--- config.mk ---
export PLATFORM = ihp-sg13g2
export DESIGN_NAME = dht11_poll_scheduler_flat
export DESIGN_NICKNAME = d
export VERILOG_FILES = /design/src/rtl/dht11_poll_scheduler_pkg.sv /design/src/rtl/dht11_poll_scheduler_if.sv /design/src/rtl/dht11_poll_scheduler_period_timer.sv /design/src/rtl/dht11_poll_scheduler.sv /design/src/flat_wrapper.sv
export SDC_FILE = /design/constraint.sdc
export NUM_CORES = 1
export LEC_CHECK = 0
export BUFFER_PORTS_ARGS = -buffer_cell sg13g2_buf_2
export CAP_MARGIN = 20
export CORE_MARGIN = 22
export CORE_UTILIZATION = 28
export CTS_BUF_LIST = sg13g2_buf_8
export DETAILED_ROUTE_END_ITERATION = 8
export PLACE_DENSITY = 0.49
export REMOVE_ABC_BUFFERS = 1
export SLEW_MARGIN = 5
export SYNTH_ARGS = -nofsm -noshare
export SYNTH_HDL_FRONTEND = slang
export SYNTH_HIERARCHICAL = 1
export SYNTH_SLANG_ARGS = --single-unit
--- constraint.sdc ---
create_clock -name clk -period 2.3 [get_ports clk]
set_input_delay 0.23 -clock clk [delete_from_list [all_inputs] [get_ports clk]]
set_output_delay 0.23 -clock clk [all_outputs]
set_load 0.005 [all_outputs]
--- src/rtl/dht11_poll_scheduler_pkg.sv ---
// Shared DHT11 definitions: scheduler state encoding, sample layout and default 50 MHz timing.
package dht11_poll_scheduler_pkg;

    typedef enum logic [1:0] {
        ST_IDLE    = 2'd0,
        ST_HOLDOFF = 2'd1,
        ST_START   = 2'd2,
        ST_WAIT    = 2'd3
    } state_t;

    typedef struct packed {
        logic [7:0] hum;
        logic [7:0] temp;
    } sample_t;

    // Defaults at 50 MHz; START_LOW_CYC is the reader's 18 ms host start-low time.
    localparam int unsigned START_LOW_CYC   = 900_000;
    localparam int unsigned TIMEOUT_CYC_DEF = 1_500_000;
    localparam int unsigned MIN_GAP_CYC_DEF = 50_000_000;
    localparam int unsigned PERIOD_CYC_DEF  = 100_000_000;
    localparam int unsigned MAX_RETRY_DEF   = 3;

    function automatic logic [7:0] sat_inc8(input logic [7:0] v);
        return (v == 8'hFF) ? v : v + 8'd1;
    endfunction

endpackage

--- src/rtl/dht11_poll_scheduler_if.sv ---
// Scheduler <-> reader datapath link: start/abort pulses out, done/result back.
interface dht11_poll_scheduler_if;
    logic       rd_start;
    logic       rd_abort;
    logic       rd_done;
    logic       rd_ok;
    logic [7:0] rd_hum;
    logic [7:0] rd_temp;

    modport master (output rd_start, rd_abort, input rd_done, rd_ok, rd_hum, rd_temp);
    modport slave  (input rd_start, rd_abort, output rd_done, rd_ok, rd_hum, rd_temp);
endinterface

--- src/rtl/dht11_poll_scheduler_period_timer.sv ---
// Free-running 0..PERIOD_CYC-1 counter; tick is high in the wrap cycle, held at 0 while disabled.
module dht11_poll_scheduler_period_timer #(
    parameter int unsigned PERIOD_CYC = 100_000_000
) (
    input  logic clk,
    input  logic reset,
    input  logic en,
    output logic tick
);
    localparam int W = $clog2(PERIOD_CYC) + 1;

    logic [W-1:0] cnt;
    logic         at_end;

    assign at_end = (cnt == W'(PERIOD_CYC - 1));
    assign tick   = en && at_end;

    always_ff @(posedge clk or posedge reset) begin
        if (reset) begin
            cnt <= '0;
        end else if (!en || at_end) begin
            cnt <= '0;
        end else begin
            cnt <= cnt + 1'b1;
        end
    end
endmodule

--- src/rtl/dht11_poll_scheduler.sv ---
// DHT11 read sequencer: triggers (periodic/on-demand), inter-read gap, per-attempt timeout,
// retries, and the last good humidity/temperature pair. Trigger->rd_start 2 cycles when gap met.
module dht11_poll_scheduler
    import dht11_poll_scheduler_pkg::*;
#(
    parameter int unsigned PERIOD_CYC  = PERIOD_CYC_DEF,
    parameter int unsigned MIN_GAP_CYC = MIN_GAP_CYC_DEF,
    parameter int unsigned TIMEOUT_CYC = TIMEOUT_CYC_DEF,
    parameter int unsigned MAX_RETRY   = MAX_RETRY_DEF
) (
    input  logic                   clk,
    input  logic                   reset,
    input  logic                   auto_en,
    input  logic                   req,
    dht11_poll_scheduler_if.master rd,
    output logic [7:0]             humidity,
    output logic [7:0]             temperature,
    output logic                   sample_valid,
    output logic                   done,
    output logic                   error,
    output logic                   busy,
    output logic [7:0]             fail_count
);
    localparam int GW = $clog2(MIN_GAP_CYC) + 1;
    localparam int TW = $clog2(TIMEOUT_CYC) + 1;
    localparam int RW = $clog2(MAX_RETRY) + 1;

    state_t        state;
    logic          pending;
    logic [GW-1:0] gap;
    logic [TW-1:0] tcnt;
    logic [RW-1:0] retry;
    sample_t       sample_q;
    logic          tick;
    logic          trig;
    logic          gap_met;
    logic          timeout;
    logic          attempt_end;

    dht11_poll_scheduler_period_timer #(.PERIOD_CYC(PERIOD_CYC)) u_period_timer (
        .clk   (clk),
        .reset (reset),
        .en    (auto_en),
        .tick  (tick)
    );

    assign trig        = tick || req;
    // START is entered on the edge that brings the gap count to MIN_GAP_CYC.
    assign gap_met     = (gap >= GW'(MIN_GAP_CYC - 1));
    assign timeout     = (state == ST_WAIT) && (tcnt == TW'(TIMEOUT_CYC - 1));
    assign attempt_end = (state == ST_WAIT) && (rd.rd_done || timeout);

    assign humidity    = sample_q.hum;
    assign temperature = sample_q.temp;

    always_ff @(posedge clk or posedge reset) begin
        if (reset) begin
            gap <= '0;
        end else if (attempt_end) begin
            gap <= '0;
        end else if (gap != GW'(MIN_GAP_CYC)) begin
            gap <= gap + 1'b1;
        end
    end

    always_ff @(posedge clk or posedge reset) begin
        if (reset) begin
            state        <= ST_IDLE;
            pending      <= 1'b0;
            tcnt         <= '0;
            retry        <= '0;
            sample_q     <= '0;
            sample_valid <= 1'b0;
            error        <= 1'b0;
            done         <= 1'b0;
            busy         <= 1'b0;
            fail_count   <= 8'd0;
            rd.rd_start  <= 1'b0;
            rd.rd_abort  <= 1'b0;
        end else begin
            rd.rd_start <= 1'b0;
            rd.rd_abort <= 1'b0;
            done        <= 1'b0;
            case (state)
                // Triggers arriving while busy are absorbed by the transaction in flight.
                ST_IDLE: begin
                    if (trig || pending) begin
                        pending <= 1'b1;
                        busy    <= 1'b1;
                        state   <= ST_HOLDOFF;
                    end
                end
                ST_HOLDOFF: begin
                    if (gap_met) begin
                        pending     <= 1'b0;
                        rd.rd_start <= 1'b1;
                        state       <= ST_START;
                    end
                end
                ST_START: begin
                    // tcnt counts cycles elapsed since the rd_start cycle.
                    tcnt  <= TW'(1);
                    state <= ST_WAIT;
                end
                ST_WAIT: begin
                    tcnt <= tcnt + 1'b1;
                    if (rd.rd_done && rd.rd_ok) begin
                        sample_q     <= '{hum: rd.rd_hum, temp: rd.rd_temp};
                        sample_valid <= 1'b1;
                        error        <= 1'b0;
                        done         <= 1'b1;
                        retry        <= '0;
                        busy         <= 1'b0;
                        state        <= ST_IDLE;
                    end else if (rd.rd_done || timeout) begin
                        rd.rd_abort <= !rd.rd_done;
                        fail_count  <= sat_inc8(fail_count);
                        if (retry < RW'(MAX_RETRY)) begin
                            retry <= retry + 1'b1;
                            state <= ST_HOLDOFF;
                        end else begin
                            error <= 1'b1;
                            done  <= 1'b1;
                            retry <= '0;
                            busy  <= 1'b0;
                            state <= ST_IDLE;
                        end
                    end
                end
                default: state <= ST_IDLE;
            endcase
        end
    end
endmodule

--- src/flat_wrapper.sv ---
// flat-port wrapper written by rule: the top's interface ports become plain ports
module dht11_poll_scheduler_flat import dht11_poll_scheduler_pkg::*;
#(
    parameter int unsigned PERIOD_CYC  = PERIOD_CYC_DEF,
    parameter int unsigned MIN_GAP_CYC = MIN_GAP_CYC_DEF,
    parameter int unsigned TIMEOUT_CYC = TIMEOUT_CYC_DEF,
    parameter int unsigned MAX_RETRY   = MAX_RETRY_DEF
)
  (clk, reset, auto_en, req, humidity, temperature, sample_valid, done, error, busy, fail_count, rd_rd_start, rd_rd_abort, rd_rd_done, rd_rd_ok, rd_rd_hum, rd_rd_temp);
  dht11_poll_scheduler_if rd_i ();
  input  logic clk;
  input  logic reset;
  input  logic auto_en;
  input  logic req;
  output logic [7:0] humidity;
  output logic [7:0] temperature;
  output logic sample_valid;
  output logic done;
  output logic error;
  output logic busy;
  output logic [7:0] fail_count;
  output wire logic [$bits(rd_i.rd_start)-1:0] rd_rd_start;
  output wire logic [$bits(rd_i.rd_abort)-1:0] rd_rd_abort;
  input wire logic [$bits(rd_i.rd_done)-1:0] rd_rd_done;
  input wire logic [$bits(rd_i.rd_ok)-1:0] rd_rd_ok;
  input wire logic [$bits(rd_i.rd_hum)-1:0] rd_rd_hum;
  input wire logic [$bits(rd_i.rd_temp)-1:0] rd_rd_temp;
  assign rd_rd_start = rd_i.rd_start;
  assign rd_rd_abort = rd_i.rd_abort;
  assign rd_i.rd_done = rd_rd_done;
  assign rd_i.rd_ok = rd_rd_ok;
  assign rd_i.rd_hum = rd_rd_hum;
  assign rd_i.rd_temp = rd_rd_temp;
  dht11_poll_scheduler #(.PERIOD_CYC(PERIOD_CYC), .MIN_GAP_CYC(MIN_GAP_CYC), .TIMEOUT_CYC(TIMEOUT_CYC), .MAX_RETRY(MAX_RETRY)) u_core (.clk(clk), .reset(reset), .auto_en(auto_en), .req(req), .rd(rd_i), .humidity(humidity), .temperature(temperature), .sample_valid(sample_valid), .done(done), .error(error), .busy(busy), .fail_count(fail_count));
endmodule
==> flow_summary.json, run 1 <==
{
  "status": "complete, but fails checks",
  "violations": "fanout limit",
  "io_pins": 52,
  "critical_path_class": "flip-flop to flip-flop",
  "grt_max_degree": 17,
  "clkTransAtPathRegs_ps": 30,
  "dieArea_um2": 55300,
  "cts_setup_buffers": 0,
  "h-tree-depth": 4,
  "drv_fanout": 1,
  "max-clock-path-buffers": 2,
  "grt_pass1_vias": 4534,
  "cts_hold_buf": 0,
  "synth-main-ff-cell": "dfrbpq_1",
  "n_antenna_cell": 0,
  "cp_num_buf_inv": 0,
  "worst_pin_slew_ps": 370,
  "start_util_pct": 28.4,
  "numCtsBuffers": 17,
  "power_leakage_nw": 1600,
  "synth_area_um2": 10200,
  "path_max_fanout": 7,
  "core_area_um2": 36100,
  "critPathLaunchType": "flip-flop",
  "drc_errors": 0,
  "clock_latency_ps": 230,
  "yosys_warnings": 5,
  "ys_top_cells_by_area": "dfrbpq_1, mux2_1, xnor2_1",
  "rsz0062_at_grt": "no",
  "maxCapViolCount": 0,
  "critPathArrivalTime_ps": 1770,
  "post_cts_resized": 0,
  "vdd_drop_max_v": 0.00385,
  "min_period_over_period_pct": 71.8,
  "grt_use_total_pct": 4.34,
  "synthCells": 577,
  "num_vias": 4327,
  "area_growth_pct": 9.27,
  "ys_types": 30,
  "skew_ps": 4.96,
  "cp_slowest_cell": "nor4_2",
  "max_freq_mhz": 606,
  "ys_ff_latch": 112,
  "tap_cells": 0,
  "mostFrequentLayoutCells": "dfrbpq_1, buf_2, nor2_1, buf_1, nand2_1",
  "io_buffers": 51,
  "critPathMostFrequentCell": "nand4_1",
  "grt_pass1_wl_mm": 28.2,
  "p_per_area_nw_per_um2": 329,
  "maxSlewViolCount": 0,
  "synth_top_area_cell": "dfrbpq_1",
  "wl_per_cell_um": 26.5,
  "drt_iter0_drc": 211,
  "netlist.area_leader.share_pct": 53.6,
  "cts_tree": "built",
  "synth_area_per_cell_um2": 17.7,
  "num_rows": 50,
  "ys_seq_area_share_pct": 53.6,
  "required_ps": 2420,
  "vias_per_cell": 6.54,
  "pre_cts_ws_ps": 652,
  "fin_ws_ps": 650,
  "mostFrequentLayoutCell": "dfrbpq_1",
  "cts_sinks": 112,
  "die_width_um": 235,
  "ant_nets": 0,
  "finalHoldViolCount": 0,
  "hp-class": "input port to flip-flop",
  "final_nets": 686,
  "firstDrtPassIters": 4,
  "cp-end-kind": "flip-flop",
  "grt.overflow.total": 0,
  "crit_chain": "nand4_1 > nor4_2 > nand4_1 > o21ai_1 > nand2_1 > a21o_1",
  "cts-root-buf": "buf_8",
  "routed_wl_mm": 17.6,
  "dieHeight_um": 235,
  "period_needed_ps": 1650,
  "finalPower_mw": 3.68,
  "finalSetupViolations": 0,
  "max_stage_delay_ps": 390,
  "place_congestion": 0.552,
  "antenna_found_initial": 0,
  "fin_tns_setup_ps": 0,
  "final_layout_size_suffix_gt1_share_pct": 11.0,
  "slew_headroom_pct": 85.2,
  "dp_hpwl_mm": 13.4,
  "critPathTopFamily": "simple AND/OR/NAND/NOR gates"
}
-- final timing paths --
check                                                      from                                      end  slack, ps  cells after the start
worst max-delay path                 u_core/tcnt[6]$_DFFE_PP0P_              u_core/tcnt[21]$_DFFE_PP0P_        650                      6
worst min-delay path                                    auto_en  u_core/u_period_timer/cnt[15]$_DFF_PP0_        180                      3
worst max register to register       u_core/tcnt[6]$_DFFE_PP0P_              u_core/tcnt[21]$_DFFE_PP0P_        650                      6
worst min register to register  u_core/sample_valid$_DFFE_PP0P_          u_core/sample_valid$_DFFE_PP0P_        290                      1
max in group asynchronous                                 reset               u_core/tcnt[1]$_DFFE_PP0P_       1280                      5
min in group asynchronous                                 reset  u_core/u_period_timer/cnt[24]$_DFF_PP0_        360                      2
-- cell type report --
class | instances | area [um2]
Inverter | 38 | 207
Clock buffer | 17 | 401
Multi-Input combinational cell | 400 | 4310
Sequential cell | 112 | 5490
Timing Repair Buffer | 95 | 786
Fill cell | 2379 | 24900
-- metrics by stage --
| step | hold slack, ps | std cells | cell area [um2] | util (%) |
|---|---|---|---|---|
| after floorplan | 271 | 550 | 10000 | - |
| after global placement | 277 | 645 | 10800 | 29.9 |
| after detailed placement | 278 | 645 | 10800 | 29.9 |
| after CTS | 165 | 662 | 11200 | 31.0 |
| after global routing | 157 | 662 | 11200 | 31.0 |
| final | 184 | 662 | 11200 | 31.0 |
-- Yosys cell counts, types with 20 or more instances --
master / count
xor2_1: 22
dfrbpq_1: 112
o21ai_1: 29
nand2_1: 41
nand3_1: 29
nor2_1: 45
nand4_1: 22
nor3_1: 26
mux2_1: 22
inv_1: 38
and2_1: 20
xnor2_1: 23
-- state kept, by name, summed over array words and instances, names as in the netlist, 2 cells and up --
register / count
u_core/fail_count: 8
u_core/gap: 27
u_core/humidity: 8
u_core/retry: 2
u_core/state: 2
u_core/tcnt: 22
u_core/temperature: 8
u_core/u_period_timer/cnt: 28
-- tightest hold or removal path, delay by kind of cell --
family,cells,cell delay (ps)
buffers and inverters,2,110
and+or+nand+nor,1,40
-- metal layers --
metal | routed length (um) | global-route usage [%] | up-vias | part of all wire, %
Metal5 | 0 | 0 | - | 0
Metal4 | 131 | 0 | 0 | 0.75
Metal3 | 8660 | 7.72 | 43 | 49
Metal2 | 8780 | 9.83 | 2004 | 50
Metal1 | - | - | 2280 | -
-- report_power, final --
part | switching, mW | total (mW) | internal (mW)
sequential | 0.00672 | 2.63 | 2.62
combinational | 0.0442 | 0.0682 | 0.0239
clock | 0.448 | 0.988 | 0.539
total | 0.499 | 3.68 | 3.18
-- logic make-up (layout without fill, tap and decap cells) --
group                  after synthesis  after routing  share of synthesized area, %
flip-flops                         112            112                          53.6
XOR/XNOR                            45             45                          6.38
AND/OR/NAND/NOR                    258            258                          23.6
buffers and inverters               65            150                          4.34
multiplexers                        23             23                          4.09
AO/OA/AOI/OAI                       74             74                          7.97
(Power assumes the default switching activity.)
==> run 2, diff against run 1 <==
==> constraint.sdc (replaced) <==
create_clock -name clk -period 1.6 [get_ports clk]
set_input_delay 0.16 -clock clk [delete_from_list [all_inputs] [get_ports clk]]
set_output_delay 0.16 -clock clk [all_outputs]
set_load 0.005 [all_outputs]
==> run 2 against run 1 <==
Against the previous run: sequential cell count unchanged; clock skew grew 2.9 ps; via count is 0.99% higher; the run still ends with fanout limit unresolved; register-to-register slack got worse by 610 ps; critical endpoint is now u_core/fail_count[2]$_DFFE_PP0P_; count of clock-buffer cells in the layout stayed put; routed wire length grew 3.3%; design area increased by 1.6%; clock power increased by 46%.
==> flow_summary.json, run 2 (synthesis gave the netlist of run 1 again) <==
{
  "min_period_over_period_pct": 97.6,
  "final_nets": 706,
  "start_util_pct": 28.4,
  "top_regs": "u_core/u_period_timer/cnt (28), u_core/gap (27), u_core/tcnt (22)",
  "switching_power_mw": 0.737,
  "postPlaceCellArea_um2": 10900,
  "finalSetupViolations": 0,
  "swShare_pct": 13.9,
  "finalPower_mw": 5.32,
  "largest_reg_flops": 28,
  "io_buffers": 51,
  "h-tree-depth": 4,
  "tap_cells": 0,
  "n_antenna_cell": 0,
  "die_width_um": 235,
  "clkTransAtPathRegs_ps": 40,
  "critical_path_class": "flip-flop to flip-flop",
  "power_leakage_nw": 1590,
  "area_growth_pct": 11.0,
  "maxSlewViolCount": 0,
  "dieHeight_um": 235,
  "violations": "fanout limit",
  "core_area_um2": 36100,
  "wl_metal4_um": 277,
  "p_per_area_nw_per_um2": 468,
  "vdd_drop_max_v": 0.00920,
  "final_layout_size_suffix_gt1_share_pct": 11.7,
  "seqPwrFrac_pct": 71.0,
  "routed_wl_mm": 18.1,
  "worst_pin_slew_ps": 344,
  "critPathMostFrequentCell": "nor4_1",
  "io_pins": 52,
  "fin_tns_setup_ps": 0,
  "routedLengthmetal2_mm": 9.33,
  "period_needed_ps": 1560,
  "hp-class": "input port to flip-flop",
  "drc_errors": 0,
  "mostFrequentLayoutCells": "dfrbpq_1, buf_2, buf_1, nor2_1, nand2_1",
  "antenna_found_initial": 0,
  "clock_latency_ps": 240,
  "num_vias": 4370,
  "p_clk_share_pct": 27.1,
  "cts-root-buf": "buf_8",
  "wl_per_cell_um": 26.6,
  "critPathTopFamily": "simple AND/OR/NAND/NOR gates",
  "grt.overflow.total": 0,
  "dp_hpwl_mm": 13.8,
  "status": "complete, but fails checks",
  "drt_iter0_drc": 228,
  "cts_tree": "built",
  "grt_use_total_pct": 4.45,
  "cts_sinks": 112,
  "rsz0062_at_grt": "yes",
  "grt_max_degree": 17,
  "cp_slowest_cell": "nor4_1",
  "slew_headroom_pct": 86.3,
  "required_ps": 1710,
  "final_area_um2": 11400,
  "finalHoldViolCount": 0,
  "place_congestion": 0.556,
  "critPathArrivalTime_ps": 1670,
  "nFillCells": 2391,
  "maxCapViolCount": 0,
  "grt_pass1_wl_mm": 28.8,
  "max-clock-path-buffers": 2,
  "vias_per_cell": 6.41,
  "internal_power_mw": 4.58,
  "top_register": "u_core/u_period_timer/cnt",
  "max_stage_delay_ps": 240,
  "dieArea_um2": 55300,
  "hold_slack_ps": 116,
  "grt_pass1_vias": 4543,
  "dr_wl_metal3_mm": 8.54,
  "firstDrtPassIters": 4,
  "combPwrFrac_pct": 1.9,
  "num_rows": 50,
  "cp_num_buf_inv": 0,
  "max_freq_mhz": 640,
  "ant_nets": 0,
  "critPathLaunchType": "flip-flop",
  "cp-end-kind": "flip-flop",
  "drv_fanout": 1,
  "numCtsBuffers": 17,
  "path_max_fanout": 7,
  "crit_chain": "nor4_1 > nand4_1 > or3_1 > a21o_1 > nor4_1 > xor2_1",
  "skew_ps": 7.88,
  "mostFrequentLayoutCell": "dfrbpq_1"
}
[run 2: worst paths after layout]
check | start | endpoint | slack (ps) | depth (start not counted)
worst max-delay path | u_core/tcnt[7]$_DFFE_PP0P_ | u_core/fail_count[2]$_DFFE_PP0P_ | 40 | 6
min in group asynchronous | reset | u_core/u_period_timer/cnt[9]$_DFF_PP0_ | 210 | 2
worst max register to register | u_core/tcnt[7]$_DFFE_PP0P_ | u_core/fail_count[2]$_DFFE_PP0P_ | 40 | 6
max in group asynchronous | reset | u_core/done$_DFF_PP0_ | 830 | 4
worst min register to register | u_core/sample_valid$_DFFE_PP0P_ | u_core/sample_valid$_DFFE_PP0P_ | 280 | 1
worst min-delay path | rd_rd_done | u_core/rd.rd_abort$_DFF_PP0_ | 120 | 2
[run 2: power groups by stage]
stage               sequential, mW  clock, mW  combinational [mW]
floorplan                     3.82          0              0.0455
global placement              3.81          0               0.100
detailed placement            3.82          0               0.102
CTS                           3.78       1.48               0.102
global route                  3.77       1.58               0.112
finish                        3.78       1.44              0.0994
[run 2: metrics by stage]
stage	std cells	setup WS [ps]	util, %
after CTS	681	71.8	31.4
after floorplan	550	-305	-
after global routing	682	-46.8	31.5
after detailed placement	664	97.6	30.3
after global placement	664	131	30.3
final	682	38.1	31.5
[run 2: layer usage]
layer	track usage, %	vias up	part of all wire, %
Metal1	-	2327	-
Metal2	10.5	1985	51
Metal5	0	-	0
Metal3	7.55	58	47
Metal4	0	0	1.5
[run 2: timing repair]
item,CTS,global route
resized for setup,0,2
setup endpoints to repair,0,19
setup buffers,0,1
hold buffers,0,0
[run 2: cell type report]
type | instances | area, um2 | area share [%]
Inverter | 38 | 207 | 1.82
Clock buffer | 17 | 401 | 3.53
Timing Repair Buffer | 115 | 956 | 8.41
Sequential cell | 112 | 5490 | 48.3
Multi-Input combinational cell | 400 | 4320 | 38.0
==> run 3, diff against run 2 <==
--- a/config.mk
+++ b/config.mk
@@ -12,6 +12,7 @@
 export CTS_BUF_LIST = sg13g2_buf_8
 export DETAILED_ROUTE_END_ITERATION = 8
 export PLACE_DENSITY = 0.49
+export RECOVER_POWER = 50
 export REMOVE_ABC_BUFFERS = 1
 export SLEW_MARGIN = 5
 export SYNTH_ARGS = -nofsm -noshare
==> run 3 against run 2 <==
Against the previous run: clock skew grew 1.6 ps; critical path depth stayed put; utilization shrank 0.17 points; critical endpoint unchanged; design area down 0.53%; combinational power down 2.4%; clock power about the same; first-iteration DRC count decreased by 6.1%; the flow still finishes with violations (fanout limit); largest cell class unchanged; final cell count did not move; sequential cell count unchanged; setup slack gained 13 ps; fmax up 0.81%; hold slack improved by 1.5 ps; highest routed layer unchanged.
==> flow_summary.json, run 3 (synthesis gave the netlist of run 1 again) <==
{
  "status": "complete, but fails checks",
  "violations": "fanout limit",
  "ant_nets": 0,
  "dieArea_um2": 55300,
  "final_area_um2": 11300,
  "largest_reg_flops": 28,
  "io_pins": 52,
  "firstDrtPassIters": 4,
  "drv_fanout": 1,
  "tap_cells": 0,
  "hp-class": "input port to flip-flop",
  "postPlaceCellArea_um2": 10900,
  "power_leakage_nw": 1590,
  "maxSlewViolCount": 0,
  "cts_hold_buf": 0,
  "area_growth_pct": 10.5,
  "wl_per_cell_um": 26.5,
  "h-tree-depth": 4,
  "vias_per_cell": 6.46,
  "mostFrequentLayoutCell": "dfrbpq_1",
  "cp-end-kind": "flip-flop",
  "finalSetupViolations": 0,
  "max_freq_mhz": 645,
  "n_antenna_cell": 0,
  "cts-root-buf": "buf_8",
  "worst_pin_slew_ps": 352,
  "io_buffers": 51,
  "num_rows": 50,
  "drt_iter0_drc": 214,
  "dp_hpwl_mm": 13.8,
  "max-clock-path-buffers": 2,
  "final_layout_size_suffix_gt1_share_pct": 6.89,
  "core_area_um2": 36100,
  "routed_wl_mm": 18.1,
  "cts_sinks": 112,
  "critPathLaunchType": "flip-flop",
  "rsz0062_at_grt": "yes",
  "skew_ps": 9.50,
  "mostFrequentLayoutCells": "dfrbpq_1, buf_1, nor2_1, nand2_1, inv_1",
  "top_register": "u_core/u_period_timer/cnt",
  "dp_cells": 664,
  "period_needed_ps": 1550,
  "p_per_area_nw_per_um2": 470,
  "place_congestion": 0.556,
  "antenna_found_initial": 0,
  "min_period_over_period_pct": 96.8,
  "path_max_fanout": 7,
  "finalNonFillerCells": 682,
  "vdd_drop_max_v": 0.00978,
  "grt_use_total_pct": 4.45,
  "numCtsBuffers": 17,
  "grt_max_degree": 17,
  "grt_pass1_vias": 4543,
  "num_vias": 4405,
  "finalPower_mw": 5.31,
  "start_util_pct": 28.4,
  "dieHeight_um": 235,
  "grt_pass1_wl_mm": 28.8,
  "finalHoldViolCount": 0,
  "clkTransAtPathRegs_ps": 40,
  "utilization_pct": 31.3,
  "slew_headroom_pct": 85.9,
  "die_width_um": 235,
  "final_nets": 706,
  "grt.overflow.total": 0,
  "required_ps": 1710,
  "clock_latency_ps": 230,
  "cts_tree": "built",
  "drc_errors": 0,
  "critPathArrivalTime_ps": 1650,
  "maxCapViolCount": 0,
  "critical_path_class": "flip-flop to flip-flop",
  "top_regs": "u_core/u_period_timer/cnt (28), u_core/gap (27), u_core/tcnt (22)"
}
-- run 3: final timing paths --
kind / startpoint / endpoint / slack, ps / cells after the start
setup / recovery: u_core/tcnt[7]$_DFFE_PP0P_ / u_core/fail_count[2]$_DFFE_PP0P_ / 50 / 6
hold / removal: rd_rd_temp[2] / u_core/temperature[2]$_DFFE_PP0P_ / 120 / 2
setup reg to reg: u_core/tcnt[7]$_DFFE_PP0P_ / u_core/fail_count[2]$_DFFE_PP0P_ / 50 / 6
hold reg to reg: u_core/sample_valid$_DFFE_PP0P_ / u_core/sample_valid$_DFFE_PP0P_ / 280 / 1
max in group asynchronous: reset / u_core/humidity[2]$_DFFE_PP0P_ / 760 / 4
min in group asynchronous: reset / u_core/u_period_timer/cnt[9]$_DFF_PP0_ / 220 / 2
-- run 3: through the flow --
stage / hold WS [ps] / TNS, ps / setup WS, ps
2_1_floorplan: 221 / -22000 / -305
3_3_place_gp: 277 / 0 / 131
3_5_place_dp: 273 / 0 / 97.6
4_1_cts: 85.8 / 0 / 71.8
5_1_grt: 82.6 / -70.3 / -46.8
6_report: 117 / 0 / 50.7
-- run 3: worst max-delay path, stage by stage (launching register included) --
cell	delay (ps)
dfrbpq_1	220
nor4_1	210
nand4_1	180
or3_1	200
a21o_1	220
nor4_1	240
xor2_1	140
-- run 3: area by class of cell --
type                    count  area (um2)
fillers                  2390       24800
repair buffers            115         896
clock buffers              17         401
multi-input cells         400        4320
flip-flops and latches    112        5490
inverters                  38         207
-- run 3: where the power goes --
| group | internal, mW | switching (mW) |
|---|---|---|
| combinational | 0.0334 | 0.0635 |
| clock | 0.775 | 0.662 |
| sequential | 3.77 | 0.00983 |
| total | 4.57 | 0.735 |
-- run 3: routing by layer --
layer / part of all wire [%] / global-route usage, % / up-vias / wire [um]
Metal5: 0 / 0 / - / 0
Metal4: 2.2 / 0 / 0 / 396
Metal3: 48 / 7.55 / 76 / 8620
Metal2: 50 / 10.5 / 2003 / 9080
Metal1: - / - / 2326 / -
-- run 3: timing repair --
action                                  CTS  global route
resized for setup                         0             2
endpoints found under the setup margin    0            19
setup buffers                             0             1
